===== src/rtl/processor_sequencer_pkg.sv =====
// Shared definitions for the accumulator-processor sequencer: instruction
// field widths, opcode values, sequencer state encodings and the enable bundle.
package processor_sequencer_pkg;

   localparam int PC_WIDTH = 5;
   localparam int OPCODE_W = 4;
   localparam int ARG_W    = 5;   // must be >= PC_WIDTH so a jump target fits in the argument
   localparam int INSTR_W  = OPCODE_W + ARG_W;

   // Opcode values (instruction MSBs)
   localparam logic [OPCODE_W-1:0] OP_NOP = 4'h0;
   localparam logic [OPCODE_W-1:0] OP_LD  = 4'h1;
   localparam logic [OPCODE_W-1:0] OP_ST  = 4'h2;
   localparam logic [OPCODE_W-1:0] OP_ADD = 4'h3;
   localparam logic [OPCODE_W-1:0] OP_SUB = 4'h4;
   localparam logic [OPCODE_W-1:0] OP_AND = 4'h5;
   localparam logic [OPCODE_W-1:0] OP_OR  = 4'h6;
   localparam logic [OPCODE_W-1:0] OP_XOR = 4'h7;
   localparam logic [OPCODE_W-1:0] OP_NOT = 4'h8;
   localparam logic [OPCODE_W-1:0] OP_JMP = 4'h9;
   localparam logic [OPCODE_W-1:0] OP_JZ  = 4'hA;
   localparam logic [OPCODE_W-1:0] OP_HLT = 4'hB;

   // Sequencer state encodings
   localparam logic [2:0] SEQ_IDLE   = 3'd0;
   localparam logic [2:0] SEQ_FETCH  = 3'd1;
   localparam logic [2:0] SEQ_DECODE = 3'd2;
   localparam logic [2:0] SEQ_EXEC   = 3'd3;
   localparam logic [2:0] SEQ_HALT   = 3'd4;

   // One-cycle datapath enables issued during EXEC
   typedef struct packed {
      logic ld;    // register file -> accumulator path
      logic st;    // accumulator -> register file
      logic acc;   // accumulator write
      logic cy;    // carry flag write
   } seq_en_t;

   // True for opcodes that run through the ALU and update accumulator and carry
   function automatic logic is_alu_op(input logic [OPCODE_W-1:0] op);
      return (op == OP_ADD) || (op == OP_SUB) || (op == OP_AND) ||
             (op == OP_OR)  || (op == OP_XOR) || (op == OP_NOT);
   endfunction

endpackage


===== src/rtl/processor_sequencer_seq_enable_decode.sv =====
// Combinational decode of the instruction-register opcode into the
// register-file / ALU enables. Enables are only ever raised while executing.
module seq_enable_decode
   import processor_sequencer_pkg::*;
(
   input  logic                i_exec,
   input  logic [OPCODE_W-1:0] i_opcode,
   output seq_en_t             o_en
);

   // Map the opcode to its enable set, gated by the execute qualifier
   always_comb begin
      // NOTE: every output gets a default first so no path leaves it unassigned (avoids a latch).
      o_en = '0;
      if (i_exec) begin
         if (i_opcode == OP_LD) begin
            o_en.ld  = 1'b1;
            o_en.acc = 1'b1;
         end else if (i_opcode == OP_ST) begin
            o_en.st  = 1'b1;
         end else if (is_alu_op(i_opcode)) begin
            o_en.acc = 1'b1;
            o_en.cy  = 1'b1;
         end
      end
   end

endmodule


===== src/rtl/processor_sequencer.sv =====
// Multi-cycle control unit for the 8-bit accumulator processor. Owns the PC and
// IR, walks each instruction through FETCH -> DECODE -> EXEC, supports JMP/JZ/HLT
// and run / single-step debug control.
module processor_sequencer
   import processor_sequencer_pkg::*;
(
   input  logic                clk,
   input  logic                rst,
   input  logic                run,
   input  logic                step,
   input  logic [INSTR_W-1:0]  instr,
   input  logic                acc_zero,
   output logic [PC_WIDTH-1:0] pc,
   output logic [OPCODE_W-1:0] opcode,
   output logic [ARG_W-1:0]    reg_addr,
   output logic                ld_ce,
   output logic                st_ce,
   output logic                acc_ce,
   output logic                cy_ce,
   output logic                halted,
   output logic                step_done
);

   logic [2:0]          r_state;
   logic [PC_WIDTH-1:0] r_pc;
   logic [INSTR_W-1:0]  r_ir;
   logic                r_single_step;

   logic [2:0]          w_next_state;
   logic [PC_WIDTH-1:0] w_pc_next;
   logic [OPCODE_W-1:0] w_op;
   logic [ARG_W-1:0]    w_arg;
   logic                w_take_jump;
   logic                w_exec_live;
   seq_en_t             w_en;

   assign w_op  = r_ir[INSTR_W-1 -: OPCODE_W];
   assign w_arg = r_ir[ARG_W-1:0];

   // A reset arriving during EXEC must suppress that cycle's enables so the
   // datapath is not disturbed by the instruction being abandoned.
   assign w_exec_live = (r_state == SEQ_EXEC) && !rst;

   // Next-state selection for the instruction walk and debug control
   always_comb begin
      w_next_state = r_state;
      case (r_state)
         SEQ_IDLE:   if (run || step) w_next_state = SEQ_FETCH;
         SEQ_FETCH:  w_next_state = SEQ_DECODE;
         SEQ_DECODE: w_next_state = (w_op == OP_HLT) ? SEQ_HALT : SEQ_EXEC;
         SEQ_EXEC:   w_next_state = (run && !r_single_step) ? SEQ_FETCH : SEQ_IDLE;
         SEQ_HALT:   w_next_state = SEQ_HALT;
         default:    w_next_state = SEQ_IDLE;
      endcase
   end

   // Program-counter successor: jump target or sequential increment (wraps naturally)
   always_comb begin
      w_take_jump = (w_op == OP_JMP) || ((w_op == OP_JZ) && acc_zero);
      w_pc_next   = w_take_jump ? w_arg[PC_WIDTH-1:0] : r_pc + PC_WIDTH'(1);
   end

   // State, PC, IR and single-step mode registers with synchronous reset
   always_ff @(posedge clk) begin
      if (rst) begin
         // NOTE: sequential state uses non-blocking assignments so every register samples pre-edge values.
         r_state       <= SEQ_IDLE;
         r_pc          <= '0;
         r_ir          <= '0;
         r_single_step <= 1'b0;
      end else begin
         r_state <= w_next_state;
         // run has priority: a step seen together with run is not single-step mode
         if (r_state == SEQ_IDLE)  r_single_step <= step && !run;
         if (r_state == SEQ_FETCH) r_ir          <= instr;
         if (r_state == SEQ_EXEC)  r_pc          <= w_pc_next;
      end
   end

   seq_enable_decode u_enable_decode (
      .i_exec   (w_exec_live),
      .i_opcode (w_op),
      .o_en     (w_en)
   );

   assign pc        = r_pc;
   assign opcode    = w_op;
   assign reg_addr  = w_arg;
   assign ld_ce     = w_en.ld;
   assign st_ce     = w_en.st;
   assign acc_ce    = w_en.acc;
   assign cy_ce     = w_en.cy;
   assign halted    = (r_state == SEQ_HALT);
   assign step_done = w_exec_live && r_single_step;

endmodule

===== config.mk =====
export PLATFORM = ihp-sg13g2
export DESIGN_NAME = processor_sequencer
export DESIGN_NICKNAME = d
export VERILOG_FILES = /design/src/rtl/processor_sequencer_pkg.sv /design/src/rtl/processor_sequencer_seq_enable_decode.sv /design/src/rtl/processor_sequencer.sv
export SDC_FILE = /design/constraint.sdc
export NUM_CORES = 1
export LEC_CHECK = 0
export ABC_AREA = 1
export BUFFER_PORTS_ARGS = -buffer_cell sg13g2_buf_2
export CORE_AREA = 18 18 81 84
export DETAILED_ROUTE_END_ITERATION = 7
export DIE_AREA = 0 0 99 102
export PLACE_DENSITY = 0.73
export SYNTH_ARGS = -nofsm -noshare
export SYNTH_HDL_FRONTEND = slang
export SYNTH_SLANG_ARGS = --single-unit
export TNS_END_PERCENT = 50

===== constraint.sdc =====
create_clock -name clk -period 2.1 [get_ports clk]
set_clock_uncertainty 0.15 [all_clocks]
set_input_delay 0.315 -clock clk [delete_from_list [all_inputs] [get_ports clk]]
set_output_delay 0.315 -clock clk [all_outputs]
set_load 0.01 [all_outputs]

# Word-level counts from Yosys, hierarchy flattened

Index checks and enable logic that the tools add are counted.

Register bits: 18

$add $sub $neg: 1
Equality and inequality tests: 16
Mux-type cells: 13
Reductions and logical operators: 16

Operators with widths:

| operator                                       | count |
|---|---|
| == test 4 x 3 -> 1 bit (second input constant) | 4 |
| == test 4 bit (second input constant)          | 4 |
| case mux 3 bit (5 select lines)                | 1 |
| == test 4 x 2 -> 1 bit (second input constant) | 2 |
| logical OR 1 bit                               | 7 |
| == test 3 x 2 -> 1 bit (second input constant) | 2 |
| two-way mux 1 bit                              | 6 |
| two-way mux 3 bit                              | 2 |
| adder 5 x 1 -> 5 bit (second input constant)   | 1 |
| logical AND 1 bit                              | 5 |
| two-way mux 5 bit                              | 1 |
| == test 4 x 1 -> 1 bit (second input constant) | 1 |
| two-way mux 2 bit                              | 2 |
| two-way mux 4 bit                              | 1 |
| == test 3 x 1 -> 1 bit (second input constant) | 1 |
| == test 3 bit (second input constant)          | 1 |
| zero test 1 bit                                | 3 |
| zero test 3 bit                                | 1 |
| inequality test 2 bit (second input constant)  | 1 |

# Logic depth before layout (Yosys ltp)

Gate-level depths: netlist (run 1).

Depth after elaboration: 10
Mapped depth: 8

# Hierarchy

Synthesis (run 1) repeated with hierarchy kept, for this count alone.

Cell total of the unflattened synthesis: 135
Area, all modules: 1834.3 sq um

Modules (own cells, without submodules):

| module              | instances | cells each | area an instance (sq um) |
|---|---|---|---|
| processor_sequencer | 1         | 119        | 1714.6 |
| seq_enable_decode   | 1         | 16         | 119.8 |

# Worst setup path before layout (run 1)

No wires, ideal clock.

Path kind: flip-flop to output port
Start: reg r_state[1]
End: out acc_ce
Data arrival time: 0.822 ns
Data required time: 1.635 ns
Path slack: 0.813 ns
Cell stages (with the launch flop): 6
Path through: dfrbpq_1 -> nand3_1 -> nor2_2 -> nand3_1 -> nor2_2 -> or2_1

Longest elaborated chain between the ends: 3

RTL lines:

| what                   | RTL line                                    | text |
|---|---|---|
| start, declared        | processor_sequencer.sv:24                   | `logic [2:0] r_state;` |
| start signal, assigned | processor_sequencer.sv:72                   | `r_state <= w_next_state;` |
| == test 3 x 2 -> 1 bit | processor_sequencer.sv:42                   | `assign w_exec_live = (r_state == SEQ_EXEC) && !rst;` |
| logical AND 1 bit      | processor_sequencer.sv:42                   |  |
| two-way mux 4 bit      | processor_sequencer_seq_enable_decode.sv:15 | `if (i_exec) begin` |
| end, declared          | processor_sequencer.sv:18                   | `output logic acc_ce,` |

No other way between the ends.

# Worst setup path after layout (run 1)

Same ends and word-level chain as after synthesis.

==> results.md, run 1 <==
* Standby leakage power at 115 nW
* Largest net degree at the start of global routing at 9
* Number of design-rule violations left by the first detailed-router iteration at 99
* Aggregate global-route resource usage at 0.0571
* Max-cap violation count at 0
* Die W at 99 um
* Total number of yosys warnings at 1
* Setup crit end kind: output port
* Clk slew on worst S/H paths at roughly 0.060 ns
* Congestion Overflow GR at 0
* Max frequency at between 500 and 600 MHz
* Area occupied by multi-input gates at around 760 um^2
* Clock tree buffer depth at 2
* Number of tap instances at 0
* Pwr/cell area at ~360 mW/mm^2
* CTS tree: built
* Portion of the clock cycle consumed by the worst path in the final layout at 0.801
* Setup crit start kind: flop
* Slew Limit Fails at 0
* Worst Path Arrival at approximately 1.2 ns
* Total wire length after detailed routing at between 3000 and 4000 um
* Number of fillers in the final layout at between 200 and 250
* First-pass GRT wire length at between 6000 and 7000 um
* Area of the mapped netlist at approximately 0.0018 mm^2
* Worst-path fanout max at 6
* Starting density of the core at 0.444
* Area enclosed by the die boundary at roughly 0.010 mm^2
* Data required time at the worst endpoint at ~1.6 ns
* Setup repair bufs after CTS at 0
* Start of the worst register-to-register path: r_ir[6]
* Placer's final routability congestion estimate at 0.532
* Antenna cell count at 0
* Number of global-route vias before repair at around 1,000
* Routed WL per cell at 20.2 um
* Latest clock arrival within the worst-skew pair at ~0.19 ns
* Most frequent standard cell in the layout excluding fill and tap cells: sg13g2_buf_2
* I/O pin cnt at 34
* Vias post-DR at 987
* Metal2 usage in global routing at 0.153
* Library cells used by synthesis at 23
* # port buffers at 33
* Worst setup margin at 0.417 ns
* Normalized max-slew margin at 0.893
* Ratio of cells with drive above 1 in the final layout at 0.245
* Run status: complete, no violations
* Footprint of the flip-flops and latches at approximately 900 um^2
* Avg Inst Size Synth at ~14 um^2
* Type of the worst min-delay path: input pin to flop
* Hold-fix buffers, CTS at 0
* Level count of the clock H-tree at 2
* Crit path capture: acc_ce
* Number of buffers created by CTS at 5
* Initial antenna violation count at 0
* Most frequent cells in the layout: 38 x sg13g2_buf_2, 19 x sg13g2_inv_1, 18 x sg13g2_dfrbpq_1, 18 x sg13g2_tiehi, 17 x sg13g2_a21oi_1
* GRT Metal3 Usage at 0.0825
* Number of vias per cell at around 5.4
* Final Hold Fails at 0
* Placed wire-length estimate at 3010 um
* Tightest Pin Transition at 0.269 ns
* Sum of negative setup slack at 0 ns
* Worst setup slack after placement at roughly 0.66 ns
* Metal4 usage at 0
* Synthesized flop and latch total at 18
* Placeable core region at 0.00401 mm^2
* Root Buffer Master: sg13g2_buf_2
* Classification of the worst setup path: flop to output port
* First-pass detailed-route iteration total at 4
* Register-to-Register Setup Slack at between 0.7 and 0.8 ns
* # setup viols final at 0
* Final std cell area, no fill at 0.00226 mm^2
* Peak supply drop at 0.00335 V
* Sinks on the clock net at 18
* Antenna viol nets, final at 0
* Min Clock Period, post-route at ~1.7 ns
* Worst flop-to-flop path endpoint: pc[4]
* R2R cell count at 9
* Nets at roughly 200
* Number of max-fanout violations in the final report at 0
* Count of mapped cells out of synthesis at 126
* Area growth from synthesis to layout at 27.2%
* Unrepaired setup endpoints after global routing: false
* Placement row count at 17
* DRC violations left at 0
* Post-Place Cell Area at between 0.002 and 0.0025 mm^2
* Sequential area share after synthesis at 0.495
* GR peak layer: Metal2
* Floorplan die height at roughly 100 um
* Post-cts resize count at 0
* First element of the critical path: r_state[1]
-- Yosys cell counts (all sizes together) --
cell / n / area share
a21o: 1 / 0.0071
a21oi: 17 / 0.087
a22oi: 1 / 0.0061
and3: 1 / 0.0071
buf: 2 / 0.0092
dfrbpq: 18 / 0.50
inv: 20 / 0.066
nand2: 16 / 0.067
nand2b: 1 / 0.0051
nand3: 11 / 0.056
nor2: 10 / 0.045
nor2b: 4 / 0.020
nor3: 8 / 0.045
o21ai: 13 / 0.066
or2: 1 / 0.0051
tiehi: 1 / 0.0041
xor2: 1 / 0.0082
-- metrics by stage --
step	std cells	utilization	hold slack, ns	total power [mW]
final	184	0.565	0.133	0.805
after detailed placement	177	0.551	0.155	0.684
after global placement	177	0.551	0.143	0.679
after floorplan	143	-	0.152	0.626
after CTS	184	0.565	0.133	0.808
after global routing	184	0.565	0.128	0.844
-- worst min path at each step --
stage                   from  slack [ns]  cells past startpoint  endpoint
global route        instr[0]        0.13                      3   r_ir[0]
detailed placement   r_ir[1]        0.15                      2   r_ir[1]
floorplan            r_ir[4]        0.15                      2   r_ir[4]
global placement     r_ir[4]        0.14                      2   r_ir[4]
finish              instr[0]        0.13                      3   r_ir[0]
CTS                 instr[0]        0.13                      3   r_ir[0]
-- sequential cells by signal, indices dropped and copies added (netlist names) --
| name | flops |
|---|---|
| pc | 5 |
| r_state | 3 |
| r_single_step | 1 |
| r_ir | 9 |
-- critical path, stage by stage (launching register included) --
cell,delay (ns)
sg13g2_dfrbpq_1,0.24
sg13g2_nand3_1,0.27
sg13g2_nor2_2,0.14
sg13g2_nand3_1,0.14
sg13g2_nor2_2,0.07
sg13g2_or2_1,0.08
sg13g2_buf_2,0.08
-- kinds of logic (layout without fill, tap and decap cells) --
group                  count (synthesis)  in the layout  synth area share
AND/OR/NAND/NOR                       52             52             0.251
AO/OA/AOI/OAI                         32             32             0.166
buffers and inverters                 22             63            0.0754
flip-flops                            18             18             0.495
other                                  1             18           0.00408
XOR/XNOR                               1              1           0.00816
-- report_power, final --
part           internal, mW  total [mW]  switching [mW]
registers             0.516       0.538          0.0215
logic                0.0530       0.139          0.0855
clock network        0.0502       0.129          0.0787
total                 0.620       0.805           0.186
-- routing by layer --
metal	part of all wire	wire, um
Metal3	0.40	1480
Metal2	0.57	2110
Metal5	0.0038	14
Metal4	0.029	108
-- area by class of cell --
cell class,instances,share of cell area
Clock buffer,5,0.0200
Multi-Input combinational cell,85,0.334
Sequential cell,18,0.389
Timing Repair Buffer,36,0.142
Clock inverter,2,0.00481
Inverter,20,0.0521
Tie cell,18,0.0577
Power figures use the tool's default switching activity.
==> run 2: changes to the inputs <==
Clock period 2.1 ns to 1.7 ns, I/O delays scaled along.
==> results.md, run 2 (same netlist as run 1, synthesis figures left out) <==
* Run status: complete, no violations
* Slowest cell delay on critical path at about 0.21 ns
* Congestion Overflow GR at 0
* Placed wire-length estimate at ~3000 um
* Slew Limit Fails at 0
* R2R cell count at 9
* Number of buffers created by CTS at 5
* Highest metal layer used by the detailed router: Metal4
* Post-cts resize count at 0
* Starting density of the core at 0.444
* Floorplan die height at roughly 100 um
* # port buffers at 33
* Routed length on Metal2 at approximately 2100 um
* Die W at just under 100 um
* Max frequency at just under 700 MHz
* Worst Path Arrival at 1.05 ns
* Clk slew on worst S/H paths at around 0.060 ns
* Start point of the worst hold path: instr[0]
* Clock tree buffer depth at 2
* Hold-fix buffers, CTS at 0
* # setup viols final at 0
* Routed WL per cell at just under 20 um
* Min Clock Period, post-route at 1.46 ns
* Antenna viol nets, final at 0
* Aggregate global-route resource usage at 0.0566
* Sinks on the clock net at 18
* Peak supply drop at roughly 0.0052 V
* Worst setup margin at 0.242 ns
* Largest net degree at the start of global routing at 9
* Most frequent cells in the layout: 38 x sg13g2_buf_2, 19 x sg13g2_inv_1, 18 x sg13g2_dfrbpq_1, 18 x sg13g2_tiehi, 17 x sg13g2_a21oi_1
* Start of the worst register-to-register path: r_ir[6]
* Initial antenna violation count at 0
* Setup repair bufs after CTS at 0
* Worst flop-to-flop path endpoint: pc[4]
* Placement row count at 17
* Unrepaired setup endpoints after global routing: false
* Area enclosed by the die boundary at roughly 0.010 mm^2
* Final Hold Fails at 0
* Worst-path fanout max at 5
* Placer's final routability congestion estimate at approximately 0.53
* First-pass GRT wire length at about 6000 um
* Routed Metal3 length at about 1500 um
* Type of the worst min-delay path: input pin to flop
* Latest clock arrival within the worst-skew pair at 0.20 ns
* Cells traversed along the worst timing path: inv_1, nor2_2, nand3_1, a21oi_1, or2_1, buf_2
* I/O pin cnt at 34
* Level count of the clock H-tree at 2
* Worst setup slack after placement at ~0.40 ns
* Number of tap instances at 0
* Register containing the most flip-flops in the final layout: r_ir
* Normalized max-slew margin at 0.900
* Placed Instances at approximately 180
* Max-cap violation count at 0
* Layout Utilization at 0.569
* First-pass detailed-route iteration total at 4
* Number of vias per cell at 5.09
* Placeable core region at around 0.004 mm^2
* DRC violations left at 0
* Sum of negative setup slack at 0 ns
* Hold EP: r_ir[0]
* Number of design-rule violations left by the first detailed-router iteration at around 100
* Worst hold path stage count at 3
* Tightest Pin Transition at 0.250 ns
* Ratio of cells with drive above 1 in the final layout at 0.247
* Classification of the worst setup path: flop to output port
* Root Buffer Master: sg13g2_buf_2
* CTS tree: built
* Number of flip-flops under the largest register name at 9
* Setup crit start kind: flop
* Post-route insts no fill at about 190
* Data required time at the worst endpoint at around 1.3 ns
* Portion of the clock cycle consumed by the worst path in the final layout at 0.858
* Max stage delay cell, worst path: sg13g2_dfrbpq_1
* Most frequent standard cell in the layout excluding fill and tap cells: sg13g2_buf_2
* Final Hold Slack at roughly 0.073 ns
* Vias post-DR at 947
* Number of global-route vias before repair at between 900 and 1,000
* Area growth from synthesis to layout at 28.2%
* Setup crit end kind: output port
* Total wire length after detailed routing at 3620 um
* Nets at 200
* Number of fillers in the final layout at approximately 250
* Antenna cell count at 0
* Register-to-Register Setup Slack at ~0.48 ns
* DR WL Metal4 at about 76 um
* Standby leakage power at 114 nW
* Number of max-fanout violations in the final report at 0
* Pwr/cell area at about 440 mW/mm^2
[run 2: changes by cell type in the layout (fill, tap and decap cells not counted)]
cell,delta
sg13g2_buf_1,+2
sg13g2_nor2_1,-1
sg13g2_nor2_2,+1
[run 2: worst max path at each step]
stage          startpoint  slack [ns]  endpoint
2_1_floorplan  r_state[1]        0.47    acc_ce
3_3_place_gp          rst        0.48    acc_ce
3_5_place_dp      r_ir[8]        0.40    acc_ce
4_1_cts           r_ir[8]        0.16    acc_ce
5_1_grt        r_state[1]        0.09    acc_ce
6_report          r_ir[8]        0.24    acc_ce
[run 2: layout make-up]
class,count,area (um^2),area share
flip-flops and latches,18,882,0.386
multi-input cells,85,760,0.333
repair buffers,38,336,0.147
tie cells,18,131,0.0572
inverters,20,118,0.0517
clock buffers,5,45.4,0.0199
clock inverters,2,10.9,0.00477
[run 2: per-layer routing]
metal	up-vias	track usage
Metal1	531	-
Metal2	396	0.147
Metal3	20	0.0855
Metal4	0	0
Metal5	-	0
[run 2: critical path, delay by kind of cell (launching register included)]
kind / cells / cell delay [ns]
AOI/OAI and AO/OA: 1 / 0.14
DFF: 1 / 0.21
buffers and inverters: 2 / 0.16
and+or+nand+nor: 3 / 0.34
[run 2: report_power, final]
part,internal [mW],switching (mW)
sequential,0.638,0.0265
clock,0.0620,0.0951
combinational,0.0678,0.108
[run 2: stage by stage]
stage / total power [mW] / instance area (um^2)
final: 0.997 / 2280
after global routing: 1.05 / 2280
after CTS: 1.00 / 2280
after detailed placement: 0.849 / 2220
after global placement: 0.840 / 2220
after floorplan: 0.774 / 1900
==> run 3: changes to the inputs <==
--- a/config.mk
+++ b/config.mk
@@ -8,7 +8,7 @@
 export ABC_AREA = 1
 export BUFFER_PORTS_ARGS = -buffer_cell sg13g2_buf_2
-export CORE_AREA = 18 18 81 84
+export CORE_AREA = 24 24 87 90
 export DETAILED_ROUTE_END_ITERATION = 7
-export DIE_AREA = 0 0 99 102
+export DIE_AREA = 0 0 111 114
 export PLACE_DENSITY = 0.73
 export SYNTH_ARGS = -nofsm -noshare
==> constraint.sdc (replaced) <==
create_clock -name clk -period 1.7 [get_ports clk]
set_clock_uncertainty 0.15 [all_clocks]
set_input_delay 0 -clock clk [delete_from_list [all_inputs] [get_ports clk]]
set_output_delay 0 -clock clk [all_outputs]
set_load 0.01 [all_outputs]
==> results.md, run 3 (same netlist as run 1, synthesis figures left out) <==
* Run status: complete, no violations
* Post-cts resize count at 0
* Worst hold path stage count at 5
* Tightest Pin Transition at around 0.27 ns
* Power after layout at 1.03 mW
* Starting density of the core at 0.468
* Area growth from synthesis to layout at 40.5%
* Number of flip-flops under the largest register name at 9
* Slew Limit Fails at 0
* Nets at ~210
* Final Hold Fails at 0
* Normalized max-slew margin at 0.892
* Congestion Overflow GR at 0
* Number of design-rule violations left by the first detailed-router iteration at between 90 and 100
* First-pass GRT wire length at around 7000 um
* Hold EP: pc[0]
* Max stage delay cell, worst path: sg13g2_nand3_1
* R2R cell count at 5
* # setup viols final at 0
* Aggregate global-route resource usage at 0.0520
* First-pass detailed-route iteration total at 4
* Ratio of cells with drive above 1 in the final layout at 0.226
* Buffers and inverters on the worst path at 1
* DRC violations left at 0
* Clock tree buffer depth at 2
* Classification of the worst setup path: flop to output port
* Unrepaired setup endpoints after global routing: false
* Latest clock arrival within the worst-skew pair at around 0.2 ns
* Portion of the clock cycle consumed by the worst path in the final layout at 0.803
* Total wire length after detailed routing at 4270 um
* Routed WL per cell at 21.4 um
* Type of the worst min-delay path: input pin to flop
* Start of the worst register-to-register path: r_state[1]
* Data required time at the worst endpoint at roughly 1.6 ns
* Post-Place Cell Area at around 0.0022 mm^2
* Placement row count at 16
* Number of vias per cell at slightly above 5
* Number of max-fanout violations in the final report at 0
* Root Buffer Master: sg13g2_buf_2
* Placeable core region at 0.00380 mm^2
* Slowest cell delay on critical path at about 0.27 ns
* Peak supply drop at between 0.003 and 0.004 V
* Level count of the clock H-tree at 2
* Sum of negative setup slack at 0 ns
* Max-cap violation count at 0
* Setup crit start kind: flop
* Most frequent standard cell in the layout excluding fill and tap cells: sg13g2_buf_2
* Vias post-DR at between 1,000 and 1,500
* Min Clock Period, post-route at 1.36 ns
* Number of buffers created by CTS at 5
* Antenna viol nets, final at 0
* Start point of the worst hold path: acc_zero
* Area enclosed by the die boundary at roughly 0.013 mm^2
* # port buffers at 33
* Worst flop-to-flop path endpoint: r_single_step
* Largest net degree at the start of global routing at 9
* Final std cell area, no fill at 0.00250 mm^2
* Worst-path fanout max at 6
* Worst setup slack after placement at roughly 0.48 ns
* Cells traversed along the worst timing path: nand3_1, nor2_2, nand3_1, nor2_2, or2_1, buf_2
* Sinks on the clock net at 18
* Worst Path Arrival at 1.21 ns
* I/O pin cnt at 34
* Initial antenna violation count at 0
* Placed wire-length estimate at approximately 3400 um
* Die W at roughly 110 um
* Pwr/cell area at ~410 mW/mm^2
* Standby leakage power at around 94 nW
* Placer's final routability congestion estimate at approximately 0.53
* Number of tap instances at 0
* Setup crit end kind: output port
* Max frequency at 733 MHz
* Antenna cell count at 0
* CTS tree: built
* Most frequent cells in the layout: 38 x sg13g2_buf_2, 19 x sg13g2_inv_1, 18 x sg13g2_dfrbpq_1, 18 x sg13g2_tiehi, 17 x sg13g2_a21oi_1
* Clk slew on worst S/H paths at roughly 0.060 ns
* Register containing the most flip-flops in the final layout: r_ir
* Register-to-Register Setup Slack at between 0.3 and 0.4 ns
* Floorplan die height at 114 um
* Number of global-route vias before repair at approximately 1,100
* Dominant delay contributor by cell family on the critical path: simple AND/OR/NAND/NOR gates
* Worst setup margin at ~0.34 ns
* Final Hold Slack at 0.0314 ns
* Number of fillers in the final layout at ~200
## run 3: changes by cell type in the layout (fill, tap and decap cells not counted)
cell                  before  now
sg13g2_nor2_1              7    8
sg13g2_dlygate4sd3_1       0   14
sg13g2_nor2_2              3    2
sg13g2_buf_1               5    4
## run 3: power by group
group / switching (mW) / internal [mW] / total [mW]
sequential: 0.0260 / 0.637 / 0.663
combinational: 0.115 / 0.0916 / 0.207
clock: 0.102 / 0.0621 / 0.164
## run 3: worst register-to-register path: stages (launching register included)
cell and delay [ns]:
sg13g2_dfrbpq_1 0.23, sg13g2_nor3_1 0.25, sg13g2_o21ai_1 0.10, sg13g2_dlygate4sd3_1 0.42, sg13g2_o21ai_1 0.05, sg13g2_nor2_1 0.05
## run 3: metal layers
metal / track usage / vias to the layer above / routed length (um)
Metal2: 0.144 / 443 / 2480
Metal1: - / 557 / -
Metal3: 0.0736 / 17 / 1730
Metal5: 0 / - / 0
Metal4: 0 / 0 / 58
## run 3: layout make-up
type / instances / area [um^2] / share of cell area
Clock buffer: 5 / 45.4 / 0.0181
Sequential cell: 18 / 882 / 0.353
Timing Repair Buffer: 51 / 557 / 0.223
Tie cell: 18 / 131 / 0.0522
Inverter: 20 / 118 / 0.0472
Multi-Input combinational cell: 85 / 757 / 0.303
Clock inverter: 2 / 10.9 / 0.00435
## run 3: timing repair
item	in CTS	in global routing
endpoints found under the hold margin	18	0
setup buffers	0	0
hold buffers	14	0
## run 3: per-stage QoR
step / utilization / std cells
after floorplan: - / 143
after global placement: 0.583 / 178
after detailed placement: 0.583 / 178
after CTS: 0.657 / 199
after global routing: 0.657 / 199
final: 0.657 / 199
## run 3: worst max-delay path by stage
| stage | slack, ns | cells after the start | from | to |
|---|---|---|---|---|
| after floorplan | 0.68 | 6 | r_ir[8] | pc[1] |
| after global placement | 0.51 | 9 | r_ir[6] | pc[4] |
| after detailed placement | 0.48 | 9 | r_ir[6] | pc[4] |
| after CTS | 0.31 | 6 | r_state[1] | acc_ce |
| after global routing | 0.20 | 6 | r_state[1] | acc_ce |
| final | 0.34 | 6 | r_state[1] | acc_ce |
